File: src/rtl/bitrev_sched_pkg.sv
// bitrev_pkg: shared constants for the bit-reverse scheduler slice.
//   ST_IDLE / ST_FULL : result-register state encoding
//   DEF_N, DEF_NREQ, DEF_CNTW : default word width, requester count, counter width
//   idw_calc() : requester-ID width, at least one bit even for a single requester
package bitrev_pkg;

    localparam logic [0:0] ST_IDLE = 1'b0;
    localparam logic [0:0] ST_FULL = 1'b1;

    localparam int unsigned DEF_N    = 8;
    localparam int unsigned DEF_NREQ = 4;
    localparam int unsigned DEF_CNTW = 16;

    function automatic int unsigned idw_calc(input int unsigned nreq);
        return (nreq > 1) ? $clog2(nreq) : 1;
    endfunction

endpackage

File: src/rtl/bitrev_sched_rr_arbiter.sv
// rr_arbiter: combinational round-robin pick among NREQ requesters.
//   req    : per-requester request lines
//   ptr    : highest-priority index (held by the parent)
//   enable : when low, no grant is issued (idx still reports the winner)
//   grant  : one-hot grant
//   idx    : encoded index of the winning requester
module rr_arbiter
    import bitrev_pkg::*;
#(
    parameter int unsigned NREQ = DEF_NREQ,
    localparam int unsigned IDW = idw_calc(NREQ)
) (
    input  logic [NREQ-1:0] req,
    input  logic [IDW-1:0]  ptr,
    input  logic            enable,
    output logic [NREQ-1:0] grant,
    output logic [IDW-1:0]  idx
);

    logic        found;
    int unsigned pos;

    // Walk positions ptr, ptr+1, ... (mod NREQ); the inner loop maps the
    // rotating position back onto a constant index so every select is static.
    always_comb begin
        grant = '0;
        idx   = '0;
        found = 1'b0;
        pos   = 0;
        for (int unsigned i = 0; i < NREQ; i++) begin
            pos = 32'(ptr) + i;
            if (pos >= NREQ) begin
                pos = pos - NREQ;
            end
            for (int unsigned k = 0; k < NREQ; k++) begin
                if (!found && (k == pos) && req[k]) begin
                    found    = 1'b1;
                    idx      = IDW'(k);
                    grant[k] = enable;
                end
            end
        end
    end

endmodule

File: src/rtl/bitrev_sched.sv
// bitrev_sched: round-robin scheduler sharing one bit-reverse/palindrome
// datapath among NREQ requesters, with a registered valid/ready result port.
//   clk, rst_n           : clock, asynchronous active-low reset
//   req_valid/req_data   : per-requester valid and packed N-bit words
//   req_ready            : one-hot accept strobe
//   out_valid/out_ready  : result handshake
//   out_rev/out_palind   : reversed word and palindrome flag
//   out_id               : index of the requester that supplied the word
//   clr_count/pal_count  : synchronous clear / saturating palindrome count
module bitrev_sched
    import bitrev_pkg::*;
#(
    parameter int unsigned N    = DEF_N,
    parameter int unsigned NREQ = DEF_NREQ,
    parameter int unsigned CNTW = DEF_CNTW,
    localparam int unsigned IDW = idw_calc(NREQ)
) (
    input  logic                clk,
    input  logic                rst_n,
    input  logic [NREQ-1:0]     req_valid,
    input  logic [NREQ*N-1:0]   req_data,
    output logic [NREQ-1:0]     req_ready,
    output logic                out_valid,
    input  logic                out_ready,
    output logic [N-1:0]        out_rev,
    output logic                out_palind,
    output logic [IDW-1:0]      out_id,
    input  logic                clr_count,
    output logic [CNTW-1:0]     pal_count
);

    function automatic logic [N-1:0] bit_reverse(input logic [N-1:0] w);
        logic [N-1:0] r;
        r = '0;
        for (int unsigned i = 0; i < N; i++) begin
            r[N-1-i] = w[i];
        end
        return r;
    endfunction

    logic [0:0]      state;
    logic [IDW-1:0]  ptr;
    logic            can_accept;
    logic            accept;
    logic            handshake;
    logic [NREQ-1:0] grant;
    logic [IDW-1:0]  grant_idx;
    logic [N-1:0]    sel_word;
    logic [N-1:0]    sel_rev;
    logic            sel_pal;

    assign out_valid  = (state == ST_FULL);
    assign handshake  = out_valid && out_ready;
    // Gating with rst_n keeps req_ready low for the whole reset period.
    assign can_accept = rst_n && ((state == ST_IDLE) || handshake);

    rr_arbiter #(
        .NREQ (NREQ)
    ) u_arb (
        .req    (req_valid),
        .ptr    (ptr),
        .enable (can_accept),
        .grant  (grant),
        .idx    (grant_idx)
    );

    assign req_ready = grant;
    assign accept    = |grant;

    always_comb begin
        sel_word = '0;
        for (int unsigned k = 0; k < NREQ; k++) begin
            if (32'(grant_idx) == k) begin
                sel_word = req_data[k*N +: N];
            end
        end
    end

    assign sel_rev = bit_reverse(sel_word);
    assign sel_pal = (sel_word == sel_rev);

    always_ff @(posedge clk or negedge rst_n) begin
        if (!rst_n) begin
            state      <= ST_IDLE;
            ptr        <= '0;
            out_rev    <= '0;
            out_palind <= 1'b0;
            out_id     <= '0;
        end else if (accept) begin
            state      <= ST_FULL;
            out_rev    <= sel_rev;
            out_palind <= sel_pal;
            out_id     <= grant_idx;
            if (32'(grant_idx) == NREQ - 1) begin
                ptr <= '0;
            end else begin
                ptr <= grant_idx + 1'b1;
            end
        end else if (handshake) begin
            state <= ST_IDLE;
        end
    end

    always_ff @(posedge clk or negedge rst_n) begin
        if (!rst_n) begin
            pal_count <= '0;
        end else if (clr_count) begin
            pal_count <= '0;
        end else if (handshake && out_palind && (pal_count != '1)) begin
            pal_count <= pal_count + 1'b1;
        end
    end

endmodule
File: config.mk
export PLATFORM = ihp-sg13g2
export DESIGN_NAME = bitrev_sched
export DESIGN_NICKNAME = d
export VERILOG_FILES = /design/src/rtl/bitrev_sched_pkg.sv /design/src/rtl/bitrev_sched_rr_arbiter.sv /design/src/rtl/bitrev_sched.sv
export SDC_FILE = /design/constraint.sdc
export NUM_CORES = 1
export LEC_CHECK = 0
export ABC_AREA = 1
export BUFFER_PORTS_ARGS = -buffer_cell sg13g2_buf_2
export CAP_MARGIN = 20
export CORE_MARGIN = 20
export CORE_UTILIZATION = 25
export DETAILED_ROUTE_END_ITERATION = 10
export HOLD_SLACK_MARGIN = 0.05
export PLACE_DENSITY = 0.52
export SKIP_LAST_GASP = 1
export SLEW_MARGIN = 20
export SYNTH_ARGS = -nofsm -noshare
export SYNTH_HDL_FRONTEND = slang
export SYNTH_SLANG_ARGS = --single-unit
File: constraint.sdc
create_clock -name clk -period 1.79 [get_ports clk]
set_input_delay 0.0895 -clock clk [delete_from_list [all_inputs] [get_ports clk]]
set_output_delay 0.0895 -clock clk [all_outputs]
set_load 0.03 [all_outputs]
# == Word-level counts from Yosys, hierarchy flattened ==
# Cells that the tools add are included.
# op_classes
shifts,0
n_addsub,9
div_mod_pow,0
magnitude_cmp,4
n_eq_ne,17
mux,59
mul,0
bitwise,1
reduce_logical,59
# op_table
operator,n
2-bit by 32-bit equality test with 1-bit output (first input constant),8
1-bit by 32-bit equality test with 1-bit output (first input constant),4
32-bit zero test,4
32-bit two-way mux,4
32-bit by 3-bit greater-or-equal comparator with 1-bit output (second input constant),3
32-bit by 3-bit subtractor with 32-bit output (second input constant),3
1-bit logical AND,35
1-bit two-way mux,34
16-bit two-way mux,2
8-bit two-way mux,4
2-bit two-way mux,15
16-bit by 1-bit adder with 16-bit output (second input constant),1
16-bit inequality test (second input constant),1
1-bit zero test,15
8-bit equality test,1
2-bit by 2-bit adder with 3-bit output (second input constant),2
2-bit equality test (second input constant),2
2-bit nonzero test,2
4-bit OR reduction,1
2-bit by 3-bit subtractor with 4-bit output (second input constant),1
2-bit by 1-bit adder with 3-bit output (second input constant),1
2-bit by 3-bit greater-or-equal comparator with 1-bit output (second input constant),1
2-bit by 1-bit adder with 2-bit output (second input constant),1
2-bit by 1-bit equality test with 1-bit output (second input constant),1
3 further kinds,3
# word_totals
latchBits,0
ramBits,0
regBits,30
output_inout_bits,32
n_memories,0
input_bits,40
romBits,0

# == Depth between registers and ports, before layout ==
# Gate-level depths: netlist of run 1.
# logic_depth
depth_word,71
depth_mapped,20
depth_no_buf,20

# == By module ==
# A second synthesis of run 1 with hierarchy kept.
# hier_totals
hier_cells,282
hier_area_um2,3606.7
# by_module_without_submodules
module,instances,area_each_um2,cells_each,seq_area_each_um2
bitrev_sched,1,3060.6,219,1469.7
rr_arbiter,1,546.1,63,0.0

# == Worst setup path before layout of run 1 ==
# Ideal clock, no wire load.
# synth_timing
path_kind,flip-flop to flip-flop
from,register ptr[1]
to,register out_rev[0]
t_arrival_ns,1.704
synth_period_minus_slack_ns,1.826
t_required_ns,1.668
setup_ns,0.122
setup_slack_ns,-0.036
stages_incl_launch_ff,17
cell_sequence,dfrbpq_1 > buf_16 > nor2_2 > nand2_2 > nand2_2 > nor2_2 > nand4_1 > nor3_2 > nand3_1 > nor3_2 > nand3_1 > nand2_2 > buf_2 > nor2_2 > a21oi_2 > buf_8 > mux2_1
# synth_between
elab_chain_cells,70
# synth_lines
element,line,source
from (decl),bitrev_sched.sv:42,logic [IDW-1:0] ptr;
from (signal assigned),bitrev_sched.sv:97,ptr <= grant_idx + 1'b1;
2-bit by 3-bit subtractor with 4-bit output / 2-bit by 3-bit greater-or-equal comparator with 1-bit output (equally long branches),"bitrev_sched_rr_arbiter.sv:33, bitrev_sched_rr_arbiter.sv:32",
32-bit two-way mux,bitrev_sched_rr_arbiter.sv:32,if (pos >= NREQ) begin
32-bit zero test,bitrev_sched_rr_arbiter.sv:36,if (!found && (k == pos) && req[k]) begin
1-bit logical AND,bitrev_sched_rr_arbiter.sv:36,
1-bit two-way mux,bitrev_sched_rr_arbiter.sv:36,
1-bit zero test,bitrev_sched_rr_arbiter.sv:36,
1-bit logical AND (2 in a row),bitrev_sched_rr_arbiter.sv:36,
1-bit two-way mux,bitrev_sched_rr_arbiter.sv:36,
[... 48 more ...],n/a,
1-bit zero test,bitrev_sched_rr_arbiter.sv:36,
1-bit logical AND (2 in a row),bitrev_sched_rr_arbiter.sv:36,
1-bit two-way mux,bitrev_sched_rr_arbiter.sv:36,
1-bit zero test,bitrev_sched_rr_arbiter.sv:36,
1-bit logical AND (2 in a row),bitrev_sched_rr_arbiter.sv:36,
2-bit two-way mux,bitrev_sched_rr_arbiter.sv:36,
2-bit zero test,bitrev_sched.sv:73,if (32'(grant_idx) == k) begin
8-bit two-way mux (4 in a row),bitrev_sched.sv:73,
to (signal assigned),bitrev_sched.sv:91,out_rev <= sel_rev;
to (decl),bitrev_sched.sv:25,"output logic [N-1:0] out_rev,"
# Several ways; a longest one is shown, not always the timed one.
# A chain may end at the register's enable or synchronous reset.

# == Final worst setup path of run 1 ==
# layout_timing
from,register ptr[0]
to,register out_palind
# layout_between
elab_chain_cells,71
# layout_lines
element,line,source
2-bit by 3-bit subtractor with 4-bit output / 2-bit by 3-bit greater-or-equal comparator with 1-bit output (equally long branches),"bitrev_sched_rr_arbiter.sv:33, bitrev_sched_rr_arbiter.sv:32",
32-bit two-way mux,bitrev_sched_rr_arbiter.sv:32,
32-bit zero test,bitrev_sched_rr_arbiter.sv:36,
1-bit logical AND,bitrev_sched_rr_arbiter.sv:36,
1-bit two-way mux,bitrev_sched_rr_arbiter.sv:36,
1-bit zero test,bitrev_sched_rr_arbiter.sv:36,
1-bit logical AND (2 in a row),bitrev_sched_rr_arbiter.sv:36,
1-bit two-way mux,bitrev_sched_rr_arbiter.sv:36,
[... 49 more ...],n/a,
1-bit logical AND (2 in a row),bitrev_sched_rr_arbiter.sv:36,
1-bit two-way mux,bitrev_sched_rr_arbiter.sv:36,
1-bit zero test,bitrev_sched_rr_arbiter.sv:36,
1-bit logical AND (2 in a row),bitrev_sched_rr_arbiter.sv:36,
2-bit two-way mux,bitrev_sched_rr_arbiter.sv:36,
2-bit zero test,bitrev_sched.sv:73,
8-bit two-way mux (4 in a row),bitrev_sched.sv:73,
8-bit equality test,bitrev_sched.sv:80,assign sel_pal = (sel_word == sel_rev);
to (signal assigned),bitrev_sched.sv:92,out_palind <= sel_pal;
to (decl),bitrev_sched.sv:26,"output logic out_palind,"
# Several ways; a longest one is shown, not always the timed one.

==> run metrics, run 1 <==
Tcrit/Tclk final 110%; syn_area_per_cell ~13 um^2; cells after synthesis 275; TritonRoute pass-1 iters 4; PortBufs slightly above 70; Vias/cell between 5 and 6; Max-Cap Viols 0; CTS tree done; I/O Pins 72; total die area between 20000 and 30000 um^2; number of CTS-inserted buffers 9; Synth warnings 1; Yosys reg bits 30; status complete, but fails checks; Ant. Diodes 0; first-pass GRT wire length 14500 um; Final Hold Viols 0; initial antenna violation count 0; max-fanout violation count 0; GR Util All Layers 4.98%; die span in y 161 um; worst vdd ir between 10 and 15 mV; final count of negative-setup-slack endpoints 16; XOR/XNOR Fraction of Synth Area 0.799%; R2R depth 18; Setup WS post-layout -182 ps; FF-to-FF Start ptr[0]; # rows 31; Initial Util between 20 and 30%; Compound-Gate Fraction of Synth Area 5.74%; worst clock skew 7.05 ps; CORE AREA ~14000 um^2; most common cell after layout, fill and taps aside buf_1; synthesized cell area 3630 um^2; min Tclk post-route about 2000 ps; wire per inst 21.3 um; source of the critical timing path ptr[0]; Metal2 Use GR between 10 and 15%; worst path required time 1900 ps; failing checks negative setup slack; Tot Pwr between 3 and 4 mW; LEAKAGE about 570 nW; fill cell count roughly 980; GR Metal3 Demand/Resource 8.76%; fmax 507 MHz; largest family of logic cells by synthesized area simple AND/OR/NAND/NOR gates; Reg-to-Reg End out_palind; Slew Viols, Final 0; register area share after synthesis a little over 40%; vias in the first global route about 2400; worst reg2reg setup slack -180 ps; Net Count, Synth 315; Worst Hold Class in -> async; multiplexer share of the synthesized area 1.50%; clock sink count 30; Clk pin slew, worst setup/hold paths 40 ps; critical path endpoint category flip-flop; routed vias 2301; crit-path max FO 8; DP HPWL between 7000 and 8000 um; placer congestion estimate 0.554; design area 5180 um^2; startpoint type of the worst setup path flip-flop; post-layout util roughly 37%; n_taps 0; critical path type reg -> reg; Horiz. Die Dim ~160 um; Routed WL between 9000 and 10000 um; Iter 0 DRT Violations 86; Worst slew margin 86.7%; commonest cells after routing, fill and taps aside 84 x buf_1, 78 x buf_2, 48 x nand2_1, 33 x nor2_1; Metal4 Use GR 0%; DRC 0; Worst setup endpoint out_palind; synth unique cells 26; fin nets 483; fin cells 448; largest net degree at the start of global routing 9; GR Overflow Total 0; Least-Margin Pin Slew 333 ps; grt peak-use layer Metal2; Clock Tree Buf Depth 2; root buf cell buf_4; Clk Latency, worst-skew pair 220 ps; post-route ant nets 0; pwr dens 689 nW/um^2; Area Overhead vs Synth 42.5%; Area after DPL 4610 um^2; fraction of layout cells with a size suffix above 1 between 30 and 40%; Crit path arrival time 2080 ps; RSZ-0062 raised after global routing yes; simple logic cell fraction of the synthesized area a little over two fifths; Placed Cells 403; H-tree levels 3
==> routing by layer <==
| layer | vias up | routed length, um |
|---|---|---|
| Metal4 | 0 | 59 |
| Metal3 | 15 | 4650 |
| Metal5 | - | 0 |
| Metal2 | 1020 | 4860 |
| Metal1 | 1266 | - |
==> worst min path at each step <==
stage                    endpoint       from  cells after the start
detailed placement  pal_count[10]  clr_count                      2
finish               pal_count[4]      rst_n                      1
floorplan            pal_count[4]  clr_count                      1
global placement    pal_count[10]  clr_count                      2
CTS                  pal_count[2]      rst_n                      1
global route         pal_count[2]      rst_n                      1
==> registers in the layout (all words and copies together) (netlist names) <==
signal,count
pal_count,16
out_rev,8
out_id,2
ptr,2
out_palind,1
out_valid,1
==> synthesized netlist by cell type (all sizes together) <==
cell type / instances / area (um^2)
nand2: 59 / 446
nor2: 44 / 334
dfrbpq: 30 / 1470
inv: 30 / 174
nor3: 27 / 259
nand3: 26 / 236
nor2b: 16 / 145
a21oi: 11 / 105
o21ai: 7 / 63.5
buf: 6 / 154
and3: 4 / 50.8
nand4: 4 / 43.5
mux2: 3 / 54.4
a221oi: 2 / 29.0
nand2b: 2 / 18.1
xnor2: 2 / 29.0
a22oi: 1 / 10.8
and2: 1 / 9.07
==> per-stage QoR <==
step	worst slack [ps]	hold slack, ps	setup TNS, ps
floorplan	-5.64	148	-16.9
global placement	-95.7	231	-156
detailed placement	-121	228	-234
CTS	-111	112	-231
global route	-450	110	-4640
finish	-182	115	-1120
==> where the power goes <==
part	total [mW]	switching (mW)	internal, mW
Sequential	1.23	0.0878	1.14
Clock	0.386	0.168	0.218
Combinational	1.95	1.08	0.869
==> final cells by class <==
cell class / count / area (um^2) / share of cell area (%)
multi-input cells: 209 / 1930 / 37.3
inverters: 30 / 185 / 3.58
flip-flops and latches: 30 / 1480 / 28.5
clock buffers: 14 / 167 / 3.22
clock inverters: 2 / 10.9 / 0.210
repair buffers: 163 / 1410 / 27.2
==> critical path, stage by stage, from the launching register on <==
cell and delay, ps:
dfrbpq_2 230, inv_4 40, nand3_1 60, nand2_2 70
nor2_2 70, nand4_1 150, nor3_2 130, nand3_1 150
nor3_2 130, nand3_1 160, nand2_2 130, buf_2 110
nand2_2 40, nand3_1 50, nor2_2 50, xnor2_1 90
nor2_1 70, nand3_1 90, nand2_1 40
==> logic make-up (layout without fill, tap and decap cells) <==
group,after synthesis,count (layout)
AO/OA/AOI/OAI,21,21
multiplexers,3,3
XOR/XNOR,2,2
AND/OR/NAND/NOR,183,183
flip-flops,30,30
buffers and inverters,36,209
==> repair_timing <==
action	in CTS	in global routing
hold buffers	2	0
endpoints found under the hold margin	2	0
setup buffers	15	18
pin swaps	4	21
gates resized for setup	12	26
cloned	0	0
endpoints found under the setup margin	11	32
Power figures use the tool's default switching activity.
==> run 2, diff against run 1 <==
--- a/config.mk
+++ b/config.mk
@@ -6,7 +6,7 @@
 export NUM_CORES = 1
 export LEC_CHECK = 0
 export ABC_AREA = 1
-export BUFFER_PORTS_ARGS = -buffer_cell sg13g2_buf_2
+export BUFFER_PORTS_ARGS = -buffer_cell sg13g2_buf_4
 export CAP_MARGIN = 20
 export CORE_MARGIN = 20
 export CORE_UTILIZATION = 25
@@ -17,4 +17,5 @@
 export SLEW_MARGIN = 20
 export SYNTH_ARGS = -nofsm -noshare
 export SYNTH_HDL_FRONTEND = slang
+export SYNTH_HIERARCHICAL = 1
 export SYNTH_SLANG_ARGS = --single-unit
==> run 2 against run 1 <==
- the run still ends with negative setup slack unresolved
- maximum frequency fell by 5.6%
- total power rose by 7.9%
- critical path depth rose by 2
- clock skew fell by 1.5 ps
- clock-buffer cell count did not move
- setup slack got worse by 120 ps
- via count rose by 5.4%
- sequential power barely moved
- global-route usage rose by 0.29 points
- worst hold slack improved by 57 ps
- critical path type unchanged
- critical endpoint unchanged
==> run metrics, run 2 <==
synthesized cell area 3610 um^2 (-0.70%); fraction of layout cells with a size suffix above 1 29.7% (-0.39 points); worst clock skew 5.60 ps (-1.45 ps); worst vdd ir 9.99 mV (-14%); prevailing post-synth register cell dfrbpq_1; Max stage delay on crit path 220 ps (about the same); CORE AREA 14000 um^2 (-0.40%); Ant. Diodes 0 (unchanged); status complete, but fails checks; Clock Tree Buf Depth 2 (unchanged); Slew Viols, Final 0 (unchanged); design area 5770 um^2 (+11%); worst path required time 1890 ps (about the same); Clk pin slew, worst setup/hold paths 40 ps (about the same); die span in y 160 um (-0.26%); critical path type reg -> reg; Iter 0 DRT Violations 68 (-21%); Net Count, Synth 322 (+2.2%); min Tclk post-route 2090 ps (+118 ps); first-pass GRT wire length 15400 um (+5.9%); Top reg by flops pal_count; ranking of synthesized cells by area dfrbpq_1 41%, nand2_1 9.5%, nor2_1 8.3%; RSZ-0062 raised after global routing yes; post-route ant nets 0 (unchanged); Yosys reg bits 30 (unchanged); Worst Hold Class in -> reg; Area Overhead vs Synth 59.9%; Metal4 wire length 309 um (+420%); Horiz. Die Dim 160 um (-0.26%); startpoint type of the worst setup path flip-flop; initial antenna violation count 0 (unchanged); Max-Cap Viols 0 (unchanged); Synth warnings 4 (+3); Post-Place Setup Slack -328 ps (-207 ps); Setup WS post-layout -300 ps (-118 ps); cells after synthesis 282 (+2.5%); fmax 479 MHz (-5.6%); failing checks negative setup slack; Routed WL 9650 um (+0.94%); source of the critical timing path ptr[0]; final count of negative-setup-slack endpoints 15 (-1); # rows 31 (unchanged); vias in the first global route 2533 (+7.1%); Tcrit/Tclk final 117% (+6.6 points); DRT Metal2 WL 4620 um (-4.9%); fill cell count 887 (-9.2%); DRC 0 (unchanged); total die area 25600 um^2 (-0.53%); I/O Pins 72 (unchanged); crit-path max FO 8 (unchanged); max-fanout violation count 0 (unchanged); H-tree levels 3 (unchanged); pwr dens 667 nW/um^2 (-3.1%); root buf cell buf_4; most instantiated cells after synthesis 47 x nand2_1, 44 x inv_1, 41 x nor2_1, 30 x dfrbpq_1, 25 x nand3_1; Largest regs pal_count (16), out_rev (8); LEAKAGE 555 nW (-2.8%); routed vias 2426 (+5.4%); GR Util All Layers 5.27% (+0.29 points); family with the most delay on the worst path simple AND/OR/NAND/NOR gates; PortBufs 71 (unchanged); synth unique cells 27 (+3.8%); most common cell after layout, fill and taps aside buf_1; Area after DPL 5340 um^2 (+16%); Worst slew margin 89.3% (+2.6 points); Synth area leader dfrbpq_1; worst-path cell with the longest stage delay dfrbpq_2; CTS tree done; register area share after synthesis 40.7% (+0.29 points); Fin Setup TNS -1960 ps (-846 ps); Crit path arrival time 2190 ps (+110 ps); syn_area_per_cell 12.8 um^2 (-3.2%); hold_sp clr_count; fin nets 499 (+3.3%); most used cell, CP nor3_2; Least-Margin Pin Slew 269 ps (-64.3 ps); max reg flops 16 (unchanged); count leader, synth nand2_1; FF-to-FF Start ptr[0]; post-synth top area share 40.7% (+0.29 points); wire per inst 20.8 um (-2.5%); n_taps 0 (unchanged); worst reg2reg setup slack -300 ps (-120 ps); Clk Latency, worst-skew pair 230 ps (about the same); top routing layer used Metal4; CP Cell Sequence buf_1, nand3_1, nand2_2, nor3_2, nand4_1, nor3_2, nand4_1, buf_2, nor3_2, nor2b_2, nand2_2, inv_2, nor2_2, a22oi_1, inv_1, a221oi_1, and2_1, nor3_2, nand4_1, o21ai_1; commonest cells after routing, fill and taps aside 89 x buf_1, 79 x buf_4, 43 x inv_1, 43 x nand2_1, 35 x nor2_1; DP HPWL 7710 um (about the same); TritonRoute pass-1 iters 4 (unchanged); Vias/cell 5.23 (+1.8%); placer congestion estimate 0.570 (+2.9%); number of CTS-inserted buffers 9 (unchanged); Initial Util 25.8% (-0.078 points); largest net degree at the start of global routing 9 (unchanged); Metal3 WL 4730 um (+1.7%); critical path endpoint category flip-flop; clock sink count 30 (unchanged); GR Overflow Total 0 (unchanged); Final Hold Viols 0 (unchanged); Buf/Inv on CP 4 (+2)
## run 2: cell types whose count changed after synthesis, moves of 4 or more
| cell | change |
|---|---|
| and3_1 | -4 |
| buf_1 | +4 |
| nor2b_1 | -13 |
| nand2_1 | -7 |
| a22oi_1 | +8 |
| nor3_1 | -7 |
| nor3_2 | +5 |
| inv_1 | +16 |
| a221oi_1 | +5 |
## run 2: worst paths after layout
kind                                     end  cells after the start
worst max-delay path              out_palind                     20
worst min-delay path            pal_count[6]                      4
worst max register to register    out_palind                     20
worst min register to register     out_id[0]                      2
max in group asynchronous         out_rev[2]                      4
min in group asynchronous       pal_count[5]                      2
## run 2: cell families (layout without fill, tap and decap cells)
kind of cell,count (synthesis),in the layout,synth area share [%]
xor+xnor,3,3,1.21
mux,1,1,0.503
compound gates,35,35,10.5
buf+inv,52,234,8.60
flops,30,30,40.7
simple gates,161,161,38.4
## run 2: repair_timing
item / CTS / global route
gates resized for setup: 4 / 12
setup buffers: 22 / 18
endpoints found under the hold margin: 4 / 0
pin swaps: 17 / 12
setup endpoints to repair: 17 / 18
hold buffers: 2 / 0
## run 2: cell type report
type | count | area (um^2) | area share (%)
clock buffers | 14 | 167 | 2.89
clock inverters | 2 | 10.9 | 0.189
multi-input cells | 200 | 1910 | 33.2
inverters | 45 | 267 | 4.62
flip-flops and latches | 30 | 1470 | 25.5
repair buffers | 173 | 1940 | 33.6
## run 2: report_power, final
| part | switching (mW) | internal (mW) |
|---|---|---|
| Clock | 0.174 | 0.218 |
| Combinational | 1.13 | 1.10 |
| Sequential | 0.0764 | 1.15 |
| Total | 1.38 | 2.47 |
## run 2: per-stage QoR
step	power, mW	util, %	instances	hold WS, ps
after CTS	3.78	40.7	462	158
final	3.85	41.2	464	173
after global placement	3.25	38.1	426	250
after detailed placement	3.27	38.1	426	254
after global routing	4.13	41.2	464	175
after floorplan	2.43	-	282	171
## run 2: per-layer routing
metal | vias to the layer above | track usage [%]
Metal5 | - | 0
Metal4 | 0 | 0.0882
Metal3 | 56 | 9.12
Metal2 | 1050 | 12.2
Metal1 | 1320 | -
## run 2: worst register-to-register path: cells and delay by family, from the launching register on
kind	cells	stage delay, ps
simple gates	13	1260
buf+inv	4	280
flops	1	220
compound gates	3	210
==> run 3, diff against run 2 <==
--- a/config.mk
+++ b/config.mk
@@ -8,11 +8,14 @@
 export ABC_AREA = 1
 export BUFFER_PORTS_ARGS = -buffer_cell sg13g2_buf_4
 export CAP_MARGIN = 20
+export CELL_PAD_IN_SITES_DETAIL_PLACEMENT = 1
+export CELL_PAD_IN_SITES_GLOBAL_PLACEMENT = 1
 export CORE_MARGIN = 20
 export CORE_UTILIZATION = 25
 export DETAILED_ROUTE_END_ITERATION = 10
 export HOLD_SLACK_MARGIN = 0.05
-export PLACE_DENSITY = 0.52
+export PLACE_DENSITY = 0.65
+export RECOVER_POWER = 50
 export SKIP_LAST_GASP = 1
 export SLEW_MARGIN = 20
 export SYNTH_ARGS = -nofsm -noshare
==> run 3 against run 2 <==
- the flow still finishes with violations (negative setup slack)
- die area is the same
- critical path depth shrank 1
- design area shrank 2.8%
- clock skew grew 4.5 ps
- wire length grew 14%
- setup slack lost 120 ps
- clock power is essentially flat
- total power grew 1.1%
- largest power group unchanged
==> run metrics, run 3 (synthesized netlist as in run 2, its figures left out) <==
PortBufs 71 (unchanged); vias in the first global route 2708 (+6.9%); Vias/cell 5.29 (+1.2%); family with the most delay on the worst path simple AND/OR/NAND/NOR gates; CTS tree done; Ant. Diodes 0 (unchanged); crit-path max FO 8 (unchanged); n_taps 0 (unchanged); fraction of layout cells with a size suffix above 1 26.5% (-3.3 points); Initial Util 25.8% (unchanged); number of CTS-inserted buffers 9 (unchanged); Slew Viols, Final 0 (unchanged); RSZ-0062 raised after global routing yes; initial antenna violation count 0 (unchanged); most common cell after layout, fill and taps aside buf_1; Least-Margin Pin Slew 236 ps (-32.8 ps); die span in y 160 um (unchanged); status complete, but fails checks; max-fanout violation count 0 (unchanged); largest net degree at the start of global routing 9 (unchanged); fin nets 500 (+0.20%); Setup WS post-layout -422 ps (-122 ps); CP Cell Sequence buf_1, nand2_1, nor2_1, nor3_2, nand4_1, nor3_2, nand4_1, buf_2, nor3_2, nor2b_2, nand2_2, nor2_2, buf_2, a22oi_1, nand3_1, and2_1, nor3_2, nand4_1, o21ai_1; Clk pwr share 10.0% (-0.2 points); # rows 31 (unchanged); root buf cell buf_4; H-tree levels 3 (unchanged); Metal4 wire length 100 um (-68%); final count of negative-setup-slack endpoints 17 (+2); Max-Cap Viols 0 (unchanged); LEAKAGE 505 nW (-8.9%); routed vias 2461 (+1.4%); worst clock skew 10.1 ps (+4.54 ps); GR Overflow Total 0 (unchanged); GR Util All Layers 5.84% (+0.57 points); min Tclk post-route 2210 ps (+122 ps); sw power 1.45 mW (+5.1%); failing checks negative setup slack; Final Hold Viols 0 (unchanged); Horiz. Die Dim 160 um (unchanged); total die area 25600 um^2 (unchanged); Worst slew margin 90.6% (+1.3 points); Iter 0 DRT Violations 83 (+22%); Max stage delay on crit path 230 ps (about the same); worst vdd ir 8.19 mV (-18%); Buf/Inv on CP 3 (-1); post-layout util 40.0% (-1.1 points); pwr dens 694 nW/um^2 (+4.0%); wire per inst 23.7 um (+14%); Post-Place Setup Slack -401 ps (-73.7 ps); startpoint type of the worst setup path flip-flop; Crit path arrival time 2310 ps (+120 ps); CORE AREA 14000 um^2 (unchanged); critical path endpoint category flip-flop; Top reg by flops pal_count; TritonRoute pass-1 iters 5 (+1); Fin Setup TNS -3420 ps (-1460 ps); Tcrit/Tclk final 124% (+6.8 points); cell-internal power 2.44 mW (-1.1%); I/O Pins 72 (unchanged); Routed WL 11000 um (+14%); Tot Pwr 3.89 mW (+1.1%); Worst Hold Class in -> reg; post-route ant nets 0 (unchanged); Largest regs pal_count (16), out_rev (8); max reg flops 16 (unchanged); Clk Latency, worst-skew pair 230 ps (about the same); clock sink count 30 (unchanged); most used cell, CP nor3_2; design area 5610 um^2 (-2.8%); Clock Tree Buf Depth 2 (unchanged); Area Overhead vs Synth 55.5%; fill cell count 1098 (+24%); Metal3 WL 5110 um (+8.2%); DP HPWL 8590 um (+11%); part of the power in combinational logic 58.5% (+0.5 points); worst-path cell with the longest stage delay dfrbpq_2; worst path required time 1880 ps (about the same); critical path type reg -> reg; Area after DPL 5290 um^2 (-1.1%); Flop pwr share 31.5% (-0.3 points); sw frac 37.3% (+1.4 points); commonest cells after routing, fill and taps aside 116 x buf_1, 52 x buf_4, 43 x nand2_1, 42 x inv_1, 30 x nor2_1; DRT Metal2 WL 5810 um (+26%); placer congestion estimate 0.557 (-2.3%); fmax 452 MHz (-5.5%); first-pass GRT wire length 17200 um (+12%); DRC 0 (unchanged); Clk pin slew, worst setup/hold paths 40 ps (about the same)
[run 3: changes by cell type in the layout (fill, tap and decap cells not counted), moves of 2 or more]
cell,delta
buf_1,+27
nor2_1,-5
dfrbpq_1,-3
buf_4,-27
dfrbpq_2,+3
buf_2,+2
nor2_2,+5
[run 3: worst paths after layout]
| kind | from | to | slack (ps) | cells after the start |
|---|---|---|---|---|
| worst max-delay path | ptr[0] | out_palind | -420 | 19 |
| worst min-delay path | req_data[1] | out_palind | 200 | 5 |
| worst max register to register | ptr[0] | out_palind | -420 | 19 |
| worst min register to register | out_id[0] | out_id[0] | 310 | 2 |
| max in group asynchronous | rst_n | out_id[1] | 750 | 4 |
| min in group asynchronous | rst_n | pal_count[10] | 490 | 2 |
[run 3: metal layers]
layer   part of all wire [%]  track usage [%]  vias to the layer above
Metal1                     -                -                     1317
Metal2                    53             14.1                     1121
Metal3                    46             9.73                       23
Metal4                  0.91                0                        0
Metal5                     0                0                        -
[run 3: tightest hold or removal path, delay by kind of cell]
kind            cells  cell delay (ps)
buf+inv             1               60
simple gates        1               50
xor+xnor            1               60
compound gates      2              120
[run 3: power groups by stage]
stage          logic [mW]  registers, mW  clock network (mW)
4_1_cts              2.24           1.23               0.403
3_3_place_gp         1.98           1.24                   0
2_1_floorplan        1.10           1.33                   0
3_5_place_dp         2.03           1.24                   0
6_report             2.28           1.23               0.390
5_1_grt              2.51           1.24               0.436
[run 3: area by class of cell]
type | instances | area (um^2) | area share [%]
Inverter | 45 | 269 | 4.79
Sequential cell | 30 | 1480 | 26.4
Timing Repair Buffer | 174 | 1730 | 30.9
Multi-Input combinational cell | 200 | 1950 | 34.7
Clock inverter | 2 | 10.9 | 0.194
Clock buffer | 14 | 167 | 2.98
[run 3: timing repair]
| item | 4_1_cts | 5_1_grt |
|---|---|---|
| resized for setup | 11 | 20 |
| pin swaps | 17 | 15 |
| endpoints found under the setup margin | 17 | 32 |
| endpoints found under the hold margin | 1 | 1 |
| setup buffers | 24 | 17 |
| hold buffers | 1 | 1 |
[run 3: through the flow]
step	cells	hold WS [ps]
after global routing	465	203
after CTS	464	52.2
after global placement	424	250
after detailed placement	424	258
final	465	200
after floorplan	282	171
